===== src/rtl/linear_layer_scheduler_pkg.sv =====
// Shared types and helpers for the linear-layer scheduler.
//   sched_state_e : scheduler FSM states
//   tag_t         : in-flight tile tag {last, neuron} carried alongside the datapath
//   clog2_min1    : $clog2 with a floor of 1 so single-entry ranges still get a bit
package linear_layer_scheduler_pkg;

  typedef enum logic [1:0] {
    StIdle,
    StRun,
    StDrain,
    StDone
  } sched_state_e;

  // Fixed-width neuron field so the tag can be a plain packed struct; layers
  // wider than this are rejected at elaboration in the scheduler.
  localparam int unsigned NeuronMaxW = 16;

  typedef struct packed {
    logic                  last;
    logic [NeuronMaxW-1:0] neuron;
  } tag_t;

  localparam int unsigned TagW = $bits(tag_t);

  function automatic int unsigned clog2_min1(input int unsigned n);
    return (n > 1) ? $clog2(n) : 1;
  endfunction

endpackage


===== src/rtl/linear_layer_scheduler_if.sv =====
// Scheduler-to-datapath bundle.
//   master : scheduler side (drives enables, addresses, tags, result handshake)
//   slave  : layer control / datapath / consumer side
// Signals:
//   start, out_ready                        : into the scheduler
//   dp_ce, w_addr, f_tile, b_addr           : datapath clock enable and memory addresses
//   issue_valid, issue_first, issue_last    : per-tile issue strobes
//   out_valid, out_neuron                   : finished-neuron result handshake
//   busy, done                              : layer status
interface linear_layer_scheduler_if
  import linear_layer_scheduler_pkg::*;
#(
  parameter int unsigned NUM_OUT  = 64,
  parameter int unsigned IN_TILES = 4,
  parameter int unsigned W_ADDR_W = clog2_min1(NUM_OUT * IN_TILES)
) ();

  localparam int unsigned TileW   = clog2_min1(IN_TILES);
  localparam int unsigned NeuronW = clog2_min1(NUM_OUT);

  logic                start;
  logic                out_ready;
  logic                dp_ce;
  logic [W_ADDR_W-1:0] w_addr;
  logic [TileW-1:0]    f_tile;
  logic [NeuronW-1:0]  b_addr;
  logic                issue_valid;
  logic                issue_first;
  logic                issue_last;
  logic                out_valid;
  logic [NeuronW-1:0]  out_neuron;
  logic                busy;
  logic                done;

  modport master (
    input  start,
    input  out_ready,
    output dp_ce,
    output w_addr,
    output f_tile,
    output b_addr,
    output issue_valid,
    output issue_first,
    output issue_last,
    output out_valid,
    output out_neuron,
    output busy,
    output done
  );

  modport slave (
    output start,
    output out_ready,
    input  dp_ce,
    input  w_addr,
    input  f_tile,
    input  b_addr,
    input  issue_valid,
    input  issue_first,
    input  issue_last,
    input  out_valid,
    input  out_neuron,
    input  busy,
    input  done
  );

endinterface


===== src/rtl/linear_layer_scheduler_tag_delay_line.sv =====
// Enabled shift register that mirrors the datapath pipeline for tile tags.
//   clk, rst : clock, asynchronous active-high reset (clears every stage)
//   en_i     : advance one stage (tied to the datapath clock enable)
//   d_i      : tag entering stage 0
//   q_o      : tag leaving the last stage, Depth enabled cycles after entry
module linear_layer_scheduler_tag_delay_line #(
  parameter int unsigned Width = 1,
  parameter int unsigned Depth = 2
) (
  input  logic             clk,
  input  logic             rst,
  input  logic             en_i,
  input  logic [Width-1:0] d_i,
  output logic [Width-1:0] q_o
);

  logic [Depth-1:0][Width-1:0] stage_q;

  always_ff @(posedge clk or posedge rst) begin
    if (rst) begin
      stage_q <= '0;
    end else if (en_i) begin
      stage_q <= {stage_q[Depth-2:0], d_i};
    end
  end

  assign q_o = stage_q[Depth-1];

endmodule


===== src/rtl/linear_layer_scheduler.sv =====
// Linear-layer sequencer: walks every output neuron through every input tile,
// drives weight/feature/bias addresses into the datapath and presents each
// neuron's finished result with a valid/ready handshake. Back-pressure freezes
// the whole datapath through dp_ce.
//   clk, rst : clock, asynchronous active-high reset
//   ctrl     : scheduler bundle (master side), see linear_layer_scheduler_if
module linear_layer_scheduler
  import linear_layer_scheduler_pkg::*;
#(
  parameter int unsigned NUM_OUT      = 64,
  parameter int unsigned IN_TILES     = 4,
  parameter int unsigned PIPE_LATENCY = 6,
  parameter int unsigned W_ADDR_W     = clog2_min1(NUM_OUT * IN_TILES)
) (
  input  logic                      clk,
  input  logic                      rst,
  linear_layer_scheduler_if.master  ctrl
);

  localparam int unsigned TileW   = clog2_min1(IN_TILES);
  localparam int unsigned NeuronW = clog2_min1(NUM_OUT);

  localparam logic [TileW-1:0]   LastTile   = TileW'(IN_TILES - 1);
  localparam logic [NeuronW-1:0] LastNeuron = NeuronW'(NUM_OUT - 1);

  if (NeuronW > NeuronMaxW || PIPE_LATENCY < 2) begin : g_bad_params
    $error("linear_layer_scheduler: NUM_OUT too large or PIPE_LATENCY < 2");
  end

  sched_state_e        state_q;
  logic [TileW-1:0]    tile_q;
  logic [NeuronW-1:0]  neuron_q;
  logic [W_ADDR_W-1:0] w_addr_q;

  logic               dp_ce;
  logic               issue;
  logic               tile_last;
  logic               neuron_last;
  logic               out_valid;
  logic [NeuronW-1:0] out_neuron;
  logic               handshake;
  logic               final_xfer;
  tag_t               tag_in;
  tag_t               tag_tail;

  // Only the tail tag can stall the pipe: a result waiting on out_ready.
  assign out_valid  = tag_tail.last;
  assign out_neuron = tag_tail.neuron[NeuronW-1:0];
  assign dp_ce      = !(out_valid && !ctrl.out_ready);
  assign issue      = (state_q == StRun) && dp_ce;

  assign tile_last   = (tile_q == LastTile);
  assign neuron_last = (neuron_q == LastNeuron);
  assign handshake   = out_valid && ctrl.out_ready;
  assign final_xfer  = handshake && (out_neuron == LastNeuron);

  // Non-issue cycles push an empty tag (last=0) so bubbles never raise out_valid.
  always_comb begin
    tag_in        = '0;
    tag_in.last   = issue && tile_last;
    tag_in.neuron = NeuronMaxW'(neuron_q);
  end

  linear_layer_scheduler_tag_delay_line #(
    .Width (TagW),
    .Depth (PIPE_LATENCY)
  ) u_tag_pipe (
    .clk  (clk),
    .rst  (rst),
    .en_i (dp_ce),
    .d_i  (tag_in),
    .q_o  (tag_tail)
  );

  // Upper neuron bits of the tail tag are always zero for this layer size.
  logic unused_tag_bits;
  assign unused_tag_bits = ^(tag_tail.neuron >> NeuronW);

  always_ff @(posedge clk or posedge rst) begin
    if (rst) begin
      state_q  <= StIdle;
      tile_q   <= '0;
      neuron_q <= '0;
      w_addr_q <= '0;
    end else begin
      unique case (state_q)
        StIdle: begin
          tile_q   <= '0;
          neuron_q <= '0;
          w_addr_q <= '0;
          if (ctrl.start) begin
            state_q <= StRun;
          end
        end
        StRun: begin
          if (dp_ce) begin
            if (tile_last) begin
              tile_q <= '0;
              if (neuron_last) begin
                // Final tile issued: park counters at zero for the next layer.
                neuron_q <= '0;
                w_addr_q <= '0;
                state_q  <= StDrain;
              end else begin
                neuron_q <= neuron_q + NeuronW'(1);
                w_addr_q <= w_addr_q + W_ADDR_W'(1);
              end
            end else begin
              tile_q   <= tile_q + TileW'(1);
              w_addr_q <= w_addr_q + W_ADDR_W'(1);
            end
          end
        end
        StDrain: begin
          // Last neuron's tag is the final live entry; its transfer empties the pipe.
          if (final_xfer) begin
            state_q <= StDone;
          end
        end
        StDone: begin
          state_q <= StIdle;
        end
        default: begin
          state_q <= StIdle;
        end
      endcase
    end
  end

  assign ctrl.dp_ce       = dp_ce;
  assign ctrl.issue_valid = issue;
  assign ctrl.issue_first = issue && (tile_q == '0);
  assign ctrl.issue_last  = issue && tile_last;
  assign ctrl.w_addr      = w_addr_q;
  assign ctrl.f_tile      = tile_q;
  assign ctrl.b_addr      = neuron_q;
  assign ctrl.out_valid   = out_valid;
  assign ctrl.out_neuron  = out_neuron;
  assign ctrl.busy        = (state_q != StIdle);
  assign ctrl.done        = (state_q == StDone);

endmodule

===== src/flat_wrapper.sv =====
// flat-port wrapper written by rule: the top's interface ports become plain ports
module linear_layer_scheduler_flat import linear_layer_scheduler_pkg::*;
#(
  parameter int unsigned NUM_OUT      = 64,
  parameter int unsigned IN_TILES     = 4,
  parameter int unsigned PIPE_LATENCY = 6,
  parameter int unsigned W_ADDR_W     = clog2_min1(NUM_OUT * IN_TILES)
)
  (clk, rst, ctrl_start, ctrl_out_ready, ctrl_dp_ce, ctrl_w_addr, ctrl_f_tile, ctrl_b_addr, ctrl_issue_valid, ctrl_issue_first, ctrl_issue_last, ctrl_out_valid, ctrl_out_neuron, ctrl_busy, ctrl_done);
  linear_layer_scheduler_if #(.NUM_OUT(NUM_OUT), .IN_TILES(IN_TILES), .W_ADDR_W(W_ADDR_W)) ctrl_i ();
  input  logic clk;
  input  logic rst;
  input wire logic [$bits(ctrl_i.start)-1:0] ctrl_start;
  input wire logic [$bits(ctrl_i.out_ready)-1:0] ctrl_out_ready;
  output wire logic [$bits(ctrl_i.dp_ce)-1:0] ctrl_dp_ce;
  output wire logic [$bits(ctrl_i.w_addr)-1:0] ctrl_w_addr;
  output wire logic [$bits(ctrl_i.f_tile)-1:0] ctrl_f_tile;
  output wire logic [$bits(ctrl_i.b_addr)-1:0] ctrl_b_addr;
  output wire logic [$bits(ctrl_i.issue_valid)-1:0] ctrl_issue_valid;
  output wire logic [$bits(ctrl_i.issue_first)-1:0] ctrl_issue_first;
  output wire logic [$bits(ctrl_i.issue_last)-1:0] ctrl_issue_last;
  output wire logic [$bits(ctrl_i.out_valid)-1:0] ctrl_out_valid;
  output wire logic [$bits(ctrl_i.out_neuron)-1:0] ctrl_out_neuron;
  output wire logic [$bits(ctrl_i.busy)-1:0] ctrl_busy;
  output wire logic [$bits(ctrl_i.done)-1:0] ctrl_done;
  assign ctrl_i.start = ctrl_start;
  assign ctrl_i.out_ready = ctrl_out_ready;
  assign ctrl_dp_ce = ctrl_i.dp_ce;
  assign ctrl_w_addr = ctrl_i.w_addr;
  assign ctrl_f_tile = ctrl_i.f_tile;
  assign ctrl_b_addr = ctrl_i.b_addr;
  assign ctrl_issue_valid = ctrl_i.issue_valid;
  assign ctrl_issue_first = ctrl_i.issue_first;
  assign ctrl_issue_last = ctrl_i.issue_last;
  assign ctrl_out_valid = ctrl_i.out_valid;
  assign ctrl_out_neuron = ctrl_i.out_neuron;
  assign ctrl_busy = ctrl_i.busy;
  assign ctrl_done = ctrl_i.done;
  linear_layer_scheduler #(.NUM_OUT(NUM_OUT), .IN_TILES(IN_TILES), .PIPE_LATENCY(PIPE_LATENCY), .W_ADDR_W(W_ADDR_W)) u_core (.clk(clk), .rst(rst), .ctrl(ctrl_i));
endmodule

===== config.mk =====
export PLATFORM = asap7
export DESIGN_NAME = linear_layer_scheduler_flat
export DESIGN_NICKNAME = d
export VERILOG_FILES = /design/src/rtl/linear_layer_scheduler_pkg.sv /design/src/rtl/linear_layer_scheduler_if.sv /design/src/rtl/linear_layer_scheduler_tag_delay_line.sv /design/src/rtl/linear_layer_scheduler.sv /design/src/flat_wrapper.sv
export SDC_FILE = /design/constraint.sdc
export NUM_CORES = 1
export LEC_CHECK = 0
export ABC_AREA = 1
export BUFFER_PORTS_ARGS = -buffer_cell BUFx4_ASAP7_75t_R
export CAP_MARGIN = 30
export CORE_MARGIN = 1
export CORE_UTILIZATION = 50
export CORNER = WC
export DETAILED_ROUTE_END_ITERATION = 10
export GPL_ROUTABILITY_DRIVEN = 0
export PLACE_DENSITY_LB_ADDON = 0.15
export SETUP_SLACK_MARGIN = 40.0
export SLEW_MARGIN = 20
export SYNTH_ARGS = -nofsm -noshare
export SYNTH_HDL_FRONTEND = slang
export SYNTH_SLANG_ARGS = --single-unit
export TNS_END_PERCENT = 20

===== constraint.sdc =====
# times in ps, capacitances in fF
create_clock -name clk -period 440 [get_ports clk]
set_input_delay 22 -clock clk [delete_from_list [all_inputs] [get_ports clk]]
set_output_delay 22 -clock clk [all_outputs]
set_load 3 [all_outputs]

===== asap7_excerpts/config.mk =====
# From asap7/config.mk (excerpt)
# The design's config.mk overrides what is set with ?=.
export DONT_USE_CELLS          = *x1p*_ASAP7* *xp*_ASAP7*
export DONT_USE_CELLS          += SDF* ICG*
export MIN_ROUTING_LAYER       ?= M2
export MIN_CLK_ROUTING_LAYER   ?= M4
export MAX_ROUTING_LAYER       ?= M7

===== asap7_excerpts/tech.lef =====
# From asap7/lef/asap7_tech_1x_201209.lef (excerpt)
LAYER M1
  TYPE ROUTING ;
  DIRECTION VERTICAL ;
  PITCH 0.036 ;
  WIDTH 0.018 ;
END M1
LAYER M2
  TYPE ROUTING ;
  DIRECTION HORIZONTAL ;
  WIDTH 0.018 ;
  PITCH 0.045 0.036 ;
END M2
LAYER M3
  TYPE ROUTING ;
  DIRECTION VERTICAL ;
  PITCH 0.036 ;
  WIDTH 0.018 ;
END M3
LAYER M4
  TYPE ROUTING ;
  DIRECTION HORIZONTAL ;
  PITCH 0.048 ;
  WIDTH 0.024 ;
END M4
LAYER M5
  TYPE ROUTING ;
  DIRECTION VERTICAL ;
  PITCH 0.048 ;
  WIDTH 0.024 ;
END M5
LAYER M6
  TYPE ROUTING ;
  DIRECTION HORIZONTAL ;
  PITCH 0.064 ;
  WIDTH 0.032 ;
END M6
LAYER M7
  TYPE ROUTING ;
  DIRECTION VERTICAL ;
  PITCH 0.064 ;
  WIDTH 0.032 ;
  TYPE ROUTING ;
  DIRECTION VERTICAL ;
END M7
# From asap7/lef/asap7sc7p5t_28_R_1x_220121a.lef (excerpt)
SITE asap7sc7p5t
  CLASS CORE ;
  SIZE 0.054 BY 0.270 ;
END asap7sc7p5t

===== asap7_excerpts/setRC.tcl =====
# From asap7/setRC.tcl (excerpt)
# Resistance in kohm and capacitance in fF, per um of wire. Final timing uses extracted values instead.
set_layer_rc -layer M2 -resistance 4.62311E-02 -capacitance 1.84542E-01
set_layer_rc -layer M3 -resistance 3.63251E-02 -capacitance 1.53955E-01
set_layer_rc -layer M4 -resistance 2.03083E-02 -capacitance 1.89434E-01
set_layer_rc -layer M5 -resistance 1.93005E-02 -capacitance 1.71593E-01
set_layer_rc -layer M6 -resistance 1.18619E-02 -capacitance 1.76146E-01
set_layer_rc -layer M7 -resistance 1.25311E-02 -capacitance 1.47030E-01
set_wire_rc -signal -resistance 3.23151E-02 -capacitance 1.73323E-01
set_wire_rc -clock -resistance 5.13971E-02 -capacitance 1.44549E-01

===== asap7_excerpts/cells.lib =====
/* Excerpt of the cell library that the flow read, with its values unchanged. Cells: for some kinds
   of gate, the type with the most total area after synthesis of the first run. Some cells of the
   worst setup path after layout of the first run are included. Delay tables are given for some arcs
   of that path, cut to the rows and columns near its slews and loads. Further tables are examples,
   with their first few index points only. All files have the units and conditions of the first.
   Everything else is left out. */
/* asap7/lib/NLDM/asap7sc7p5t_AO_RVT_SS_nldm_211120.lib.gz */
library (asap7sc7p5t_AO_RVT_SS_nldm_211120) {
  delay_model : table_lookup;
  capacitive_load_unit (1,ff);
  leakage_power_unit : "1pW";
  time_unit : "1ps";
  voltage_unit : "1V";
  nom_temperature : 100;
  nom_voltage : 0.63;
  operating_conditions (PVT_0P63V_100C) {
    process : 1;
    temperature : 100;
    voltage : 0.63;
  }
  lu_table_template (delay_template_7x7_x1) {
    variable_1 : input_net_transition;
    variable_2 : total_output_net_capacitance;
  }
  cell (AO21x1_ASAP7_75t_R) {
    area : 0.08748;
    leakage_power () {
      value : 1595.57;
    }
    pin (Y) {
      direction : output;
      function : "(A1 * A2) + (B)";
    }
    pin (A1) {
      direction : input;
      capacitance : 0.514506;
    }
    pin (A2) {
      direction : input;
      capacitance : 0.528252;
    }
    pin (B) {
      direction : input;
      capacitance : 0.529141;
    }
  }
  cell (AOI21x1_ASAP7_75t_R) {
    area : 0.11664;
    pin (Y) {
      direction : output;
      function : "(!A1 * !B) + (!A2 * !B)";
      timing () {
        related_pin : "A2";
        timing_sense : negative_unate;
        timing_type : combinational;
        cell_rise (delay_template_7x7_x1) {
          index_1 ("10, 20, 40");
          index_2 ("1.44, 2.88, 5.76");
          values ( \
            "20.8773, 30.0598, 48.3105", \
            "23.4439, 32.6812, 50.951", \
            "28.1972, 37.7186, 55.9967" \
          );
        }
      }
    }
    pin (A1) {
      direction : input;
      capacitance : 1.02945;
    }
    pin (A2) {
      direction : input;
      capacitance : 0.885352;
    }
    pin (B) {
      direction : input;
      capacitance : 1.06635;
    }
  }
}
/* asap7/lib/NLDM/asap7sc7p5t_INVBUF_RVT_SS_nldm_220122.lib.gz */
library (asap7sc7p5t_INVBUF_RVT_SS_nldm_211120) {
  lu_table_template (delay_template_7x7_x1) {
    variable_1 : input_net_transition;
    variable_2 : total_output_net_capacitance;
  }
  cell (BUFx3_ASAP7_75t_R) {
    area : 0.08748;
    pin (Y) {
      direction : output;
      function : "A";
      timing () {
        related_pin : "A";
        timing_sense : positive_unate;
        timing_type : combinational;
        cell_rise (delay_template_7x7_x1) {
          index_1 ("20, 40, 80");
          index_2 ("1.44, 2.88, 5.76");
          values ( \
            "27.1431, 30.8771, 37.5719", \
            "33.8486, 37.6256, 44.2903", \
            "43.5504, 47.4832, 54.324" \
          );
        }
      }
    }
    pin (A) {
      direction : input;
      capacitance : 0.587707;
    }
  }
}
/* asap7/lib/NLDM/asap7sc7p5t_SEQ_RVT_SS_nldm_220123.lib */
library (asap7sc7p5t_SEQ_RVT_SS_nldm_220123) {
  lu_table_template (delay_template_7x7) {
    variable_1 : input_net_transition;
    variable_2 : total_output_net_capacitance;
  }
  power_lut_template (passive_power_template_7x1) {
    variable_1 : input_transition_time;
  }
  cell (DFFASRHQNx1_ASAP7_75t_R) {
    area : 0.37908;
    leakage_power () {
      value : 4004.39;
    }
    pin (QN) {
      direction : output;
      function : "IQN";
      timing () {
        related_pin : "CLK";
        timing_sense : non_unate;
        timing_type : rising_edge;
        cell_rise (delay_template_7x7) {
          index_1 ("40, 80");
          index_2 ("0.72, 1.44, 2.88");
          values ( \
            "87.9139, 96.0466, 109.524", \
            "98.813, 106.946, 120.426" \
          );
        }
      }
    }
    pin (CLK) {
      direction : input;
      capacitance : 0.433982;
      internal_power () {
        when : "(!D * !RESETN * !SETN * !QN)";
        rise_power (passive_power_template_7x1) {
          index_1 ("5, 10");
          values ( \
            "0.212268, 0.210696" \
          );
        }
      }
    }
    pin (D) {
      direction : input;
      capacitance : 0.527811;
    }
    pin (RESETN) {
      direction : input;
      capacitance : 0.704025;
    }
    pin (SETN) {
      direction : input;
      capacitance : 1.02641;
    }
    ff (IQN,IQNN) {
      clear : "!SETN";
      clocked_on : "CLK";
      next_state : "!D";
      preset : "!RESETN";
    }
  }
}
/* asap7/lib/NLDM/asap7sc7p5t_SIMPLE_RVT_SS_nldm_211120.lib.gz */
library (asap7sc7p5t_SIMPLE_RVT_SS_nldm_211120) {
  lu_table_template (delay_template_7x7_x1) {
    variable_1 : input_net_transition;
    variable_2 : total_output_net_capacitance;
  }
  cell (AND2x2_ASAP7_75t_R) {
    area : 0.08748;
    pin (Y) {
      direction : output;
      function : "(A * B)";
      timing () {
        related_pin : "B";
        timing_sense : positive_unate;
        timing_type : combinational;
        cell_rise (delay_template_7x7_x1) {
          index_1 ("10, 20, 40");
          index_2 ("1.44, 2.88");
          values ( \
            "29.6422, 35.3243", \
            "32.8624, 38.5289", \
            "39.1545, 44.7979" \
          );
        }
        cell_fall (delay_template_7x7_x1) {
          index_1 ("20, 40, 80");
          index_2 ("1.44, 2.88");
          values ( \
            "33.7086, 38.4094", \
            "40.9098, 45.5245", \
            "52.0512, 57.0897" \
          );
        }
      }
    }
    pin (A) {
      direction : input;
      capacitance : 0.447496;
    }
    pin (B) {
      direction : input;
      capacitance : 0.490388;
    }
  }
  cell (NAND2x1_ASAP7_75t_R) {
    area : 0.08748;
    pin (Y) {
      direction : output;
      function : "(!A) + (!B)";
      timing () {
        related_pin : "B";
        timing_sense : negative_unate;
        timing_type : combinational;
        cell_fall (delay_template_7x7_x1) {
          index_1 ("20, 40");
          index_2 ("1.44, 2.88");
          values ( \
            "17.3212, 23.6727", \
            "22.6604, 30.5918" \
          );
        }
      }
    }
    pin (A) {
      direction : input;
      capacitance : 0.924899;
    }
    pin (B) {
      direction : input;
      capacitance : 0.924444;
    }
  }
  cell (NOR2x1_ASAP7_75t_R) {
    area : 0.08748;
    leakage_power () {
      value : 1352.53;
    }
    pin (Y) {
      direction : output;
      function : "(!A * !B)";
    }
    pin (A) {
      direction : input;
      capacitance : 0.940205;
    }
    pin (B) {
      direction : input;
      capacitance : 0.955654;
    }
  }
  cell (NOR2x2_ASAP7_75t_R) {
    area : 0.1458;
    pin (Y) {
      direction : output;
      function : "(!A * !B)";
      timing () {
        related_pin : "B";
        timing_sense : negative_unate;
        timing_type : combinational;
        cell_fall (delay_template_7x7_x1) {
          index_1 ("40, 80, 160");
          index_2 ("1.44, 2.88, 5.76");
          values ( \
            "20.764, 25.9905, 34.0992", \
            "28.0662, 35.3628, 46.5631", \
            "38.5984, 48.7032, 64.3616" \
          );
        }
      }
    }
    pin (A) {
      direction : input;
      capacitance : 1.81013;
    }
    pin (B) {
      direction : input;
      capacitance : 1.92722;
    }
  }
}

**Use of the excerpt's cells after synthesis of the first run**

Instances and area:

| cell | number | area (um2) |
|---|---|---|
| DFFASRHQNx1 | 60 | 22.745 |
| NOR2x1 | 61 | 5.336 |
| AO21x1 | 46 | 4.024 |
| NAND2x1 | 17 | 1.487 |
| AOI21x1 | 7 | 0.816 |
| AND2x2 | 9 | 0.787 |
| NOR2x2 | 2 | 0.292 |
| types not in the excerpt (17) | 101 | 7.509 |
| all cells | 303 | 42.996 |

**Slew, load and delay along the final worst setup path of the first run**

Extracted parasitics: loads include the wires, and delays are computed at the effective capacitance, not at the whole load.

- Path kind: reg2reg
- Launch clock arrival: 91.7 ps

Arcs:

| cell | timing arc | edge in and out | input wire delay (ps) | input slew (ps) | fanout | load (fF) | arc delay (ps) | output arrival (ps) |
|---|---|---|---|---|---|---|---|---|
| DFFASRHQNx1 | CLK -> QN | rise -> rise | 0.0 | 47.8 | 2 | 2.75 | 110.3 | 202.0 |
| NOR2x2 | B -> Y | rise -> fall | 0.3 | 60.9 | 4 | 3.59 | 33.2 | 235.4 |
| BUFx2 | A -> Y | fall -> fall | 0.3 | 33.9 | 1 | 1.03 | 36.5 | 272.2 |
| AOI21x1 | A2 -> Y | fall -> rise | 0.1 | 13.1 | 2 | 2.59 | 28.9 | 301.3 |
| BUFx3 | A -> Y | rise -> rise | 0.1 | 48.9 | 6 | 4.07 | 42.5 | 343.9 |
| AND2x2 | B -> Y | rise -> rise | 0.1 | 26.8 | 2 | 2.11 | 37.6 | 381.6 |
| NAND2x1 | B -> Y | rise -> fall | 0.1 | 23.8 | 3 | 2.22 | 21.8 | 403.5 |
| AND2x2 | B -> Y | fall -> fall | 0.2 | 30.8 | 1 | 1.12 | 36.5 | 440.3 |
| NOR2x1 | A -> Y | fall -> rise | 0.1 | 15.6 | 1 | 0.58 | 16.2 | 456.6 |

- Data arrival time: 456.6 ps
- Data required time: 502.4 ps
- Setup slack: 45.7 ps

==> summary.md, run 1 <==
| Metric | Value |
|---|---|
| Number of global-route vias before repair | `between 2k and 3k` |
| Overall routed net length | `676 µm` |
| H-tree depth | `3` |
| Status | `complete, no violations` |
| Remaining DRCs | `0` |
| Total congestion overflow | `0` |
| Die Height | `around 11 µm` |
| PortBufs | `32` |
| Area Overhead vs Synth | `22.3%` |
| HPWL Detailed | `490 µm` |
| Setup CP Type | `reg2reg` |
| Hold Path Class | `in2async` |
| Ports | `33` |
| Vias | `2697` |
| CORE AREA | `between 80 and 90 µm²` |
| Leading cell type in the layout, fill and taps excluded | `NOR2x1` |
| Total of max-cap violations | `0` |
| Pwr/cell area | `8490 mW/mm²` |
| Final setup fails | `0` |
| Fin crit period | `roughly 400 ps` |
| Max_slew headroom | `40.6%` |
| CTS clk-pin slew, worst paths | `48 ps` |
| Synth cell types | `24` |
| Post-DR vias/cell | `about 5.6` |
| Async S/R FF share, synth | `100%` |
| #FFs+latches synth | `60` |
| Crit. End Element | `flip-flop` |
| Number of clock sinks | `60` |
| Tot GR Track Use | `7.13%` |
| Layout Nets | `410` |
| Worst-margin pin slew | `190 ps` |
| Global-route wire length before repair | `1140 µm` |
| Most frequent cells in the layout | `NOR2x1, DFFASRHQNx1, TIEHIx1` |
| Cell Area, Synth | `43.0 µm²` |
| Count of final hold-check violations | `0` |
| Largest net degree at the start of global routing | `43` |
| Worst setup SP type | `flip-flop` |
| Crit path DAT | `457 ps` |
| Layout cell share with drive strength beyond 1 | `between 20 and 25%` |
| Crit share post-route | `89.6%` |
| CTS tree | `built` |
| Cells after Synth | `roughly 300` |
| Cell Count Post-Placement | `453` |
| Syn Area/Cell | `0.142 µm²` |
| Clock buffer depth | `2` |
| Sequential fraction of the synthesis area | `52.9%` |
| Routed length per placed instance | `1.41 µm` |
| Antenna-violating nets left | `0` |
| Skew-Pair Late Insertion Delay | `around 93 ps` |
| Die Width | `approximately 11 µm` |
| Slew Limit Fails | `0` |
| Clk_skew | `9.41 ps` |
| Worst Path Required | `502 ps` |
| Top_reg_cell synth | `DFFASRHQNx1` |
| Fill count | `between 400 and 500` |
| Inserted Clock Buffers | `9` |
| DR iter-0 viols | `65` |
| RSZ-0062 raised after global routing | `yes` |
| Yosys warns | `1` |
| P_leak | `approximately 0.53 µW` |
| Crit-path max FO | `6` |
| Peak supply drop | `2850 µV` |
| Diode count | `0` |
| Post-Layout Cell Count | `479` |
| Peak Freq | `2.54 GHz` |
| Starting Density | `50.7%` |
| Die Area | `about 130 µm²` |
| CTS root buf | `BUFx2` |
| Iteration count of the initial detailed-routing pass | `3` |
| Rows | `34` |
| Setup TNS | `0 ps` |
[cells in the mapped netlist, types with 2 or more instances]
library cell	instances	area, µm²
NOR2x1	61	5.34
AND3x1	5	0.437
NOR2x2	2	0.292
OR3x1	2	0.175
NAND3x1	2	0.321
OA21x2	3	0.306
OAI21x1	13	1.52
AOI21x1	7	0.816
INVx1	48	2.10
NAND2x1	17	1.49
BUFx2	15	1.09
AND2x2	9	0.787
XOR2x2	2	0.321
AO21x1	46	4.02
DFFASRHQNx1	60	22.7
INVx2	3	0.175
[report_power, final]
part	internal [µW]	leakage, µW	switching [µW]
sequential	134	0.117	23.6
combinational	89.1	0.394	119
clock	35.2	0.0215	44.9
[routing by layer]
layer / part of all wire, % / global-route usage, % / wire, µm
M6: 0 / 0 / 0
M7: 0 / 0 / 0
M2: 41 / 15.9 / 275
M3: 49 / 13.8 / 332
M4: 7.0 / 2.91 / 47
M5: 3.1 / 2.58 / 21
[state kept, by name, indices dropped and copies added (netlist names)]
signal / flops
u_core.ctrl.b_addr: 6
u_core.ctrl.f_tile: 2
u_core.ctrl.w_addr: 8
u_core.state_q: 2
u_core.u_tag_pipe.q_o: 7
u_core.u_tag_pipe.stage_q: 35
[through the flow]
step | worst slack [ps] | util, % | area (µm²) | hold slack [ps] | power (µW)
floorplan | 63.3 | - | 45.6 | 53.3 | 317
global placement | 52.9 | 59.3 | 50.3 | 84.9 | 358
detailed placement | 55.6 | 59.3 | 50.3 | 85.2 | 360
CTS | 36.5 | 61.5 | 52.2 | 3.88 | 444
global route | 32.0 | 62.1 | 52.6 | 1.49 | 466
finish | 45.7 | 62.1 | 52.6 | 4.76 | 446
[logic make-up (layout without fill, tap and decap cells)]
group / count (synthesis) / after routing / share of synthesized area [%]
AND/OR/NAND/NOR: 101 / 101 / 21.5
AO/OA/AOI/OAI: 72 / 72 / 16.8
buffers and inverters: 67 / 116 / 8.00
flip-flops: 60 / 60 / 52.9
XOR/XNOR: 2 / 2 / 0.746
other: 1 / 60 / 0.102
[final cells by class]
cell class,instances,area (µm²),area share [%]
timing repair buffer,48,4.61,8.76
clock buffer,13,1.18,2.25
sequential,60,22.7,43.2
multi-input combinational,175,16.8,32.0
inverter,52,2.39,4.55
tie,60,2.62,4.99
clock inverter,3,0.233,0.443
tap,68,1.98,3.77
[worst max-delay path: stages, from the launching register on]
cell and delay, ps:
DFFASRHQNx1 110, NOR2x2 33, BUFx2 37, AOI21x1 29, BUFx3 42, AND2x2 38
NAND2x1 22, AND2x2 37, NOR2x1 16
[path summary, 6_finish.rpt]
check	startpoint	end	slack, ps	depth (start not counted)
worst min-delay path	rst	u_core.u_tag_pipe.q_o[2]$_DFFE_PP0N_	5	3
max in group asynchronous	rst	u_core.u_tag_pipe.stage_q[51]$_DFFE_PP0N_	284	4
worst max register to register	u_core.u_tag_pipe.q_o[16]$_DFFE_PP0N_	u_core.ctrl.w_addr[2]$_DFFE_PP0P_	46	8
min in group clk	ctrl_out_ready	u_core.u_tag_pipe.stage_q[50]$_DFFE_PP0N_	25	5
worst min register to register	u_core.u_tag_pipe.stage_q[50]$_DFFE_PP0N_	u_core.u_tag_pipe.stage_q[50]$_DFFE_PP0N_	84	1
worst max-delay path	u_core.u_tag_pipe.q_o[16]$_DFFE_PP0N_	u_core.ctrl.w_addr[2]$_DFFE_PP0P_	46	8
[repair_timing]
item	in CTS	in global routing
hold buffers	3	0
pin swaps	1	1
gates resized for setup	2	5
setup buffers	3	4
endpoints found under the setup margin	3	11
cloned	0	0
hold endpoints to repair	43	0
Note: power is estimated with default switching activity, not from simulation.
==> run 2, diff against run 1 <==
Settings changed: CORE_MARGIN 1 to default, SYNTH_HIERARCHICAL from default to 1, SYNTH_MINIMUM_KEEP_SIZE from default to 0.
==> run 2 against run 1 <==
Against the previous run:
- maximum frequency shrank 0.58%
- utilization shrank 4.6 points
- hold slack gained 6.6 ps
- routed wire length grew 20%
- via count grew 13%
- critical path depth shrank 3
- global-route usage shrank 0.45 points
- synthesized cell count grew 26%
- sequential power shrank 18%
- design area grew 22%
==> summary.md, run 2 <==
| Metric | Value |
|---|---|
| Status | `complete, no violations` |
| Design area | `64.4 µm² (+22%)` |
| Die Width | `12.7 µm (+12%)` |
| Cell Area, Synth | `56.9 µm² (+32%)` |
| Rows | `39 (+15%)` |
| Most frequent cells in the layout | `NAND2x2, DFFASRHQNx1, TIEHIx1` |
| Max_slew headroom | `40.7% (+0.10 points)` |
| Reg2reg start | `u_core/state_q[0]$_DFFE_PP0P_` |
| Hold Path Class | `in2reg` |
| Syn Area/Cell | `0.149 µm² (+5.0%)` |
| Layout cell share with drive strength beyond 1 | `38.3% (+17 points)` |
| Fin crit period | `397 ps (+2.29 ps)` |
| Max reg flops | `35 (unchanged)` |
| Global-route wire length before repair | `1400 µm (+22%)` |
| Hold_sp | `ctrl_start` |
| Wl on M2 | `319 µm (+16%)` |
| Starting Density | `50.8% (+0.091 points)` |
| CORE AREA | `112 µm² (+32%)` |
| Worst setup SP type | `flip-flop` |
| Cell Count Post-Placement | `529 (+17%)` |
| Skew-Pair Late Insertion Delay | `89 ps (-4 ps)` |
| CTS root buf | `BUFx4` |
| Yosys warns | `34 (+33)` |
| Largest net degree at the start of global routing | `29 (-33%)` |
| Crit-path max FO | `3 (-3)` |
| CTS clk-pin slew, worst paths | `30 ps (-18 ps)` |
| Setup TNS | `0 ps (unchanged)` |
| Iteration count of the initial detailed-routing pass | `3 (unchanged)` |
| Diode count | `0 (unchanged)` |
| Worst-margin pin slew | `190 ps (-0.330 ps)` |
| Tot GR Track Use | `6.68% (-0.45 points)` |
| Ports | `33 (unchanged)` |
| Count of final hold-check violations | `0 (unchanged)` |
| M3 Wirelength | `419 µm (+26%)` |
| Slew Limit Fails | `0 (unchanged)` |
| Setup CP Type | `reg2out` |
| Worst hold margin | `11.4 ps (+6.65 ps)` |
| Area Overhead vs Synth | `13.1%` |
| Min setup slack post-route | `43.4 ps (-2.29 ps)` |
| Pwr/cell area | `7360 mW/mm² (-13%)` |
| Leading cell type in the layout, fill and taps excluded | `NAND2x2` |
| Number of global-route vias before repair | `3077 (+20%)` |
| Worst Path Required | `418 ps (-84 ps)` |
| Routed length per placed instance | `1.44 µm (+2.3%)` |
| Antenna-violating nets left | `0 (unchanged)` |
| Remaining DRCs | `0 (unchanged)` |
| Crit. End Element | `output port` |
| Place WS | `37.3 ps (-18.3 ps)` |
| Post-DR vias/cell | `5.46 (-3.1%)` |
| WL M4 | `51 µm (+8.5%)` |
| Inserted Clock Buffers | `9 (unchanged)` |
| HPWL Detailed | `596 µm (+22%)` |
| P_leak | `0.723 µW (+36%)` |
| Overall routed net length | `810 µm (+20%)` |
| Clock buffer depth | `2 (unchanged)` |
| Vias | `3061 (+13%)` |
| H-tree depth | `3 (unchanged)` |
| RSZ-0062 raised after global routing | `yes` |
| Dpl cell area | `60.5 µm² (+20%)` |
| Peak Freq | `2.52 GHz (-0.58%)` |
| CTS tree | `built` |
| Crit path DAT | `375 ps (-82 ps)` |
| Die Area | `161 µm² (+26%)` |
| Number of clock sinks | `60 (unchanged)` |
| Clk_skew | `5.91 ps (-3.49 ps)` |
| Layout Nets | `482 (+18%)` |
| Post-Layout Cell Count | `561 (+17%)` |
| PortBufs | `32 (unchanged)` |
| Total congestion overflow | `0 (unchanged)` |
| CP startpoint | `u_core/state_q[1]$_DFFE_PP0P_` |
| Total of max-cap violations | `0 (unchanged)` |
| DR iter-0 viols | `59 (-9.2%)` |
| Cells after Synth | `382 (+26%)` |
| Biggest register | `u_core/u_tag_pipe/stage_q` |
| Peak supply drop | `3380 µV (+19%)` |
| Die Height | `12.7 µm (+12%)` |
| Final setup fails | `0 (unchanged)` |
| Crit share post-route | `90.1% (+0.52 points)` |
[run 2: through the flow]
step	power, µW	util [%]
2_1_floorplan	315	-
3_3_place_gp	337	54.0
3_5_place_dp	339	54.0
4_1_cts	471	57.2
5_1_grt	492	57.5
6_report	474	57.5
[run 2: what timing repair did]
item | in CTS | in global routing
endpoints found under the hold margin | 30 | 0
cloned | 1 | 0
hold buffers | 2 | 0
endpoints found under the setup margin | 13 | 6
pin swaps | 0 | 2
resized for setup | 10 | 2
setup buffers | 9 | 4
[run 2: final cells by class]
| cell class | count | area (µm²) |
|---|---|---|
| Fill cell | 601 | 47.7 |
| Multi-Input combinational cell | 219 | 25.3 |
| Sequential cell | 60 | 22.7 |
| Timing Repair Buffer | 59 | 5.82 |
| Inverter | 69 | 3.40 |
| Tie cell | 60 | 2.62 |
| Tap cell | 78 | 2.27 |
| Clock buffer | 15 | 2.08 |
| Clock inverter | 1 | 0.0729 |
[run 2: power breakdown]
group          internal [µW]  switching (µW)
combinational           94.9             132
clock                   70.9            45.5
sequential               116            14.2
total                    282             191
[run 2: worst paths after layout]
path                       depth (start not counted)  slack [ps]                                  endpoint
min                                                4          11             u_core/state_q[1]$_DFFE_PP0P_
min reg2reg                                        1          82  u_core/u_tag_pipe/stage_q[1]$_DFFE_PP0P_
max in group asynchronous                          4         288  u_core/u_tag_pipe/stage_q[0]$_DFFE_PP0P_
min in group asynchronous                          3          14      u_core/u_tag_pipe/q_o[0]$_DFFE_PP0P_
max                                                5          43                           ctrl_issue_last
max reg2reg                                        8          47         u_core/ctrl.w_addr[5]$_DFFE_PP0P_
[run 2: metal layers]
| metal | part of all wire (%) | track usage [%] | vias to the layer above |
|---|---|---|---|
| M4 | 6.3 | 2.48 | 26 |
| M3 | 52 | 13.5 | 101 |
| M7 | 0 | 0 | - |
| M1 | - | - | 1227 |
| M5 | 2.5 | 2.31 | 0 |
| M6 | 0 | 0 | 0 |
| M2 | 39 | 14.5 | 1707 |
[run 2: worst max-delay path: stages, from the launching register on]
cell         delay (ps)
DFFASRHQNx1         100
BUFx3                38
INVx1                32
NOR2x1               26
AND3x4               44
BUFx4                46
==> run 3, diff against run 2 <==
Settings changed: BUFFER_PORTS_ARGS -buffer_cell BUFx4_ASAP7_75t_R to -buffer_cell BUFx3_ASAP7_75t_R, CORE_ASPECT_RATIO from default to 0.6.
==> run 3 against run 2 <==
Against the previous run:
- routed wire length is 2.0% lower
- design area fell by 1.1%
- die area is 0.87% higher
- register-to-register slack got worse by 4 ps
- count of clock-buffer cells in the layout fell by 1
==> summary.md, run 3 (synthesis results as in run 2) <==
| Metric | Value |
|---|---|
| CP startpoint | `u_core/state_q[1]$_DFFE_PP0P_` |
| WL M4 | `63 µm (+24%)` |
| Largest net degree at the start of global routing | `39 (+34%)` |
| Max reg flops | `35 (unchanged)` |
| Clock buffer depth | `2 (unchanged)` |
| CTS root buf | `BUFx4` |
| Wl on M2 | `367 µm (+15%)` |
| Crit share post-route | `90.2% (about the same)` |
| Inserted Clock Buffers | `9 (unchanged)` |
| Pwr/cell area | `7230 mW/mm² (-1.8%)` |
| Routed length per placed instance | `1.45 µm (+0.35%)` |
| PortBufs | `32 (unchanged)` |
| CORE AREA | `111 µm² (-0.82%)` |
| Leading cell type in the layout, fill and taps excluded | `NAND2x2` |
| Ports | `33 (unchanged)` |
| Cell Count Post-Placement | `511 (-3.4%)` |
| RSZ-0062 raised after global routing | `yes` |
| Vias | `3033 (-0.91%)` |
| Remaining DRCs | `0 (unchanged)` |
| Setup CP Type | `reg2reg` |
| Final Util | `57.3% (-0.17 points)` |
| Number of global-route vias before repair | `2722 (-12%)` |
| Overall routed net length | `794 µm (-2.0%)` |
| R2r endpoint | `u_core/ctrl.b_addr[5]$_DFFE_PP0P_` |
| Worst-margin pin slew | `212 ps (+22.6 ps)` |
| Global-route wire length before repair | `1320 µm (-5.5%)` |
| Total congestion overflow | `0 (unchanged)` |
| Worst setup SP type | `flip-flop` |
| Slew Limit Fails | `0 (unchanged)` |
| Peak Freq | `2.52 GHz (about the same)` |
| Crit-path max FO | `7 (+4)` |
| Tot GR Track Use | `6.35% (-0.32 points)` |
| CTS tree | `built` |
| Reg2reg start | `u_core/state_q[1]$_DFFE_PP0P_` |
| Post-DR vias/cell | `5.53 (+1.4%)` |
| DR iter-0 viols | `65 (+10%)` |
| Peak supply drop | `2340 µV (-31%)` |
| Clk_skew | `5.72 ps (-0.189 ps)` |
| Die Width | `15.8 µm (+25%)` |
| Skew-Pair Late Insertion Delay | `88 ps (about the same)` |
| Post-Layout Cell Count | `548 (-2.3%)` |
| Setup TNS | `0 ps (unchanged)` |
| HPWL Detailed | `617 µm (+3.5%)` |
| P_leak | `0.715 µW (-1.2%)` |
| Starting Density | `51.2% (+0.42 points)` |
| R2R depth | `7 (-1)` |
| Die Height | `10.3 µm (-19%)` |
| Hold Path Class | `in2async` |
| Area Overhead vs Synth | `11.8%` |
| Status | `complete, no violations` |
| Max_slew headroom | `33.7% (-7.1 points)` |
| Antenna-violating nets left | `0 (unchanged)` |
| Most frequent cells in the layout | `NAND2x2, DFFASRHQNx1, TIEHIx1` |
| Biggest register | `u_core/u_tag_pipe/stage_q` |
| Flop-to-flop setup slack | `43 ps (-4 ps)` |
| H-tree depth | `3 (unchanged)` |
| M3 Wirelength | `344 µm (-18%)` |
| Layout cell share with drive strength beyond 1 | `39.3% (+1.0 points)` |
| Iteration count of the initial detailed-routing pass | `4 (+1)` |
| Count of final hold-check violations | `0 (unchanged)` |
| Rows | `30 (-23%)` |
| Diode count | `0 (unchanged)` |
| Crit. End Element | `flip-flop` |
| Worst hold margin | `13.6 ps (+2.23 ps)` |
| Worst Path Required | `498 ps (+80 ps)` |
| Total of max-cap violations | `0 (unchanged)` |
| CTS clk-pin slew, worst paths | `32 ps (+2 ps)` |
| Fill count | `611 (+1.7%)` |
| Fin crit period | `397 ps (+0.245 ps)` |
| Number of clock sinks | `60 (unchanged)` |
| Final setup fails | `0 (unchanged)` |
| Layout Nets | `487 (+1.0%)` |
| Die Area | `162 µm² (+0.87%)` |
| Tot Pwr | `460 µW (-2.9%)` |
| Crit path DAT | `455 ps (+80 ps)` |
[run 3: cell count changes in the layout (fill, tap and decap cells not counted)]
cell	delta
INVx2	+2
INVx1	-2
BUFx3	+27
BUFx4	-32
BUFx16f	+1
BUFx2	+9
INVx4	+1
BUFx12f	-1
BUFx6f	+2
BUFx10	-2
[run 3: how the worst max path moves through the flow]
stage | endpoint | slack, ps | cells after the start
floorplan | u_core/ctrl.w_addr[0]$_DFFE_PP0P_ | 52 | 7
global placement | u_core/u_tag_pipe/stage_q[54]$_DFFE_PP0P_ | 60 | 5
detailed placement | u_core/u_tag_pipe/stage_q[35]$_DFFE_PP0P_ | 59 | 5
CTS | ctrl_issue_first | 37 | 6
global route | ctrl_issue_first | 33 | 6
finish | u_core/ctrl.b_addr[5]$_DFFE_PP0P_ | 43 | 7
[run 3: report_power, final]
group	switching (µW)	internal (µW)
logic	134	90.7
registers	14.9	116
clock network	44.9	58.7
total	194	265
[run 3: through the flow]
| stage | cell area, µm² | worst slack, ps |
|---|---|---|
| CTS | 62.3 | 37.1 |
| global placement | 59.7 | 60.2 |
| floorplan | 59.4 | 51.9 |
| finish | 63.6 | 43.2 |
| detailed placement | 59.7 | 59.2 |
| global route | 63.6 | 32.7 |
[run 3: repair_timing]
item | 4_1_cts | 5_1_grt
hold buffers | 3 | 1
hold endpoints to repair | 49 | 18
gates resized for setup | 7 | 2
pin swaps | 0 | 2
setup buffers | 2 | 15
setup endpoints to repair | 4 | 4
[run 3: area by class of cell]
| class | count | area, µm² | share of cell area, % |
|---|---|---|---|
| flip-flops and latches | 60 | 22.7 | 35.7 |
| tie cells | 60 | 2.62 | 4.12 |
| well taps | 60 | 1.75 | 2.75 |
| multi-input cells | 219 | 25.3 | 39.8 |
| repair buffers | 64 | 5.85 | 9.19 |
| clock inverters | 2 | 0.160 | 0.252 |
| inverters | 69 | 3.43 | 5.38 |
| clock buffers | 14 | 1.75 | 2.75 |
[run 3: critical path, stage by stage (launching register included)]
cell	delay [ps]
DFFASRHQNx1	124
NAND2x2	56
BUFx2	42
NOR2x1	20
NOR2x2	38
INVx2	29
OA21x2	41
NOR2x1	15
[run 3: layer usage]
metal,up-vias,track usage [%],part of all wire [%]
M5,0,1.74,2.4
M3,125,9.88,43
M7,-,0,0
M1,1237,-,-
M4,25,2.91,7.9
M2,1646,17.2,46
M6,0,0,0
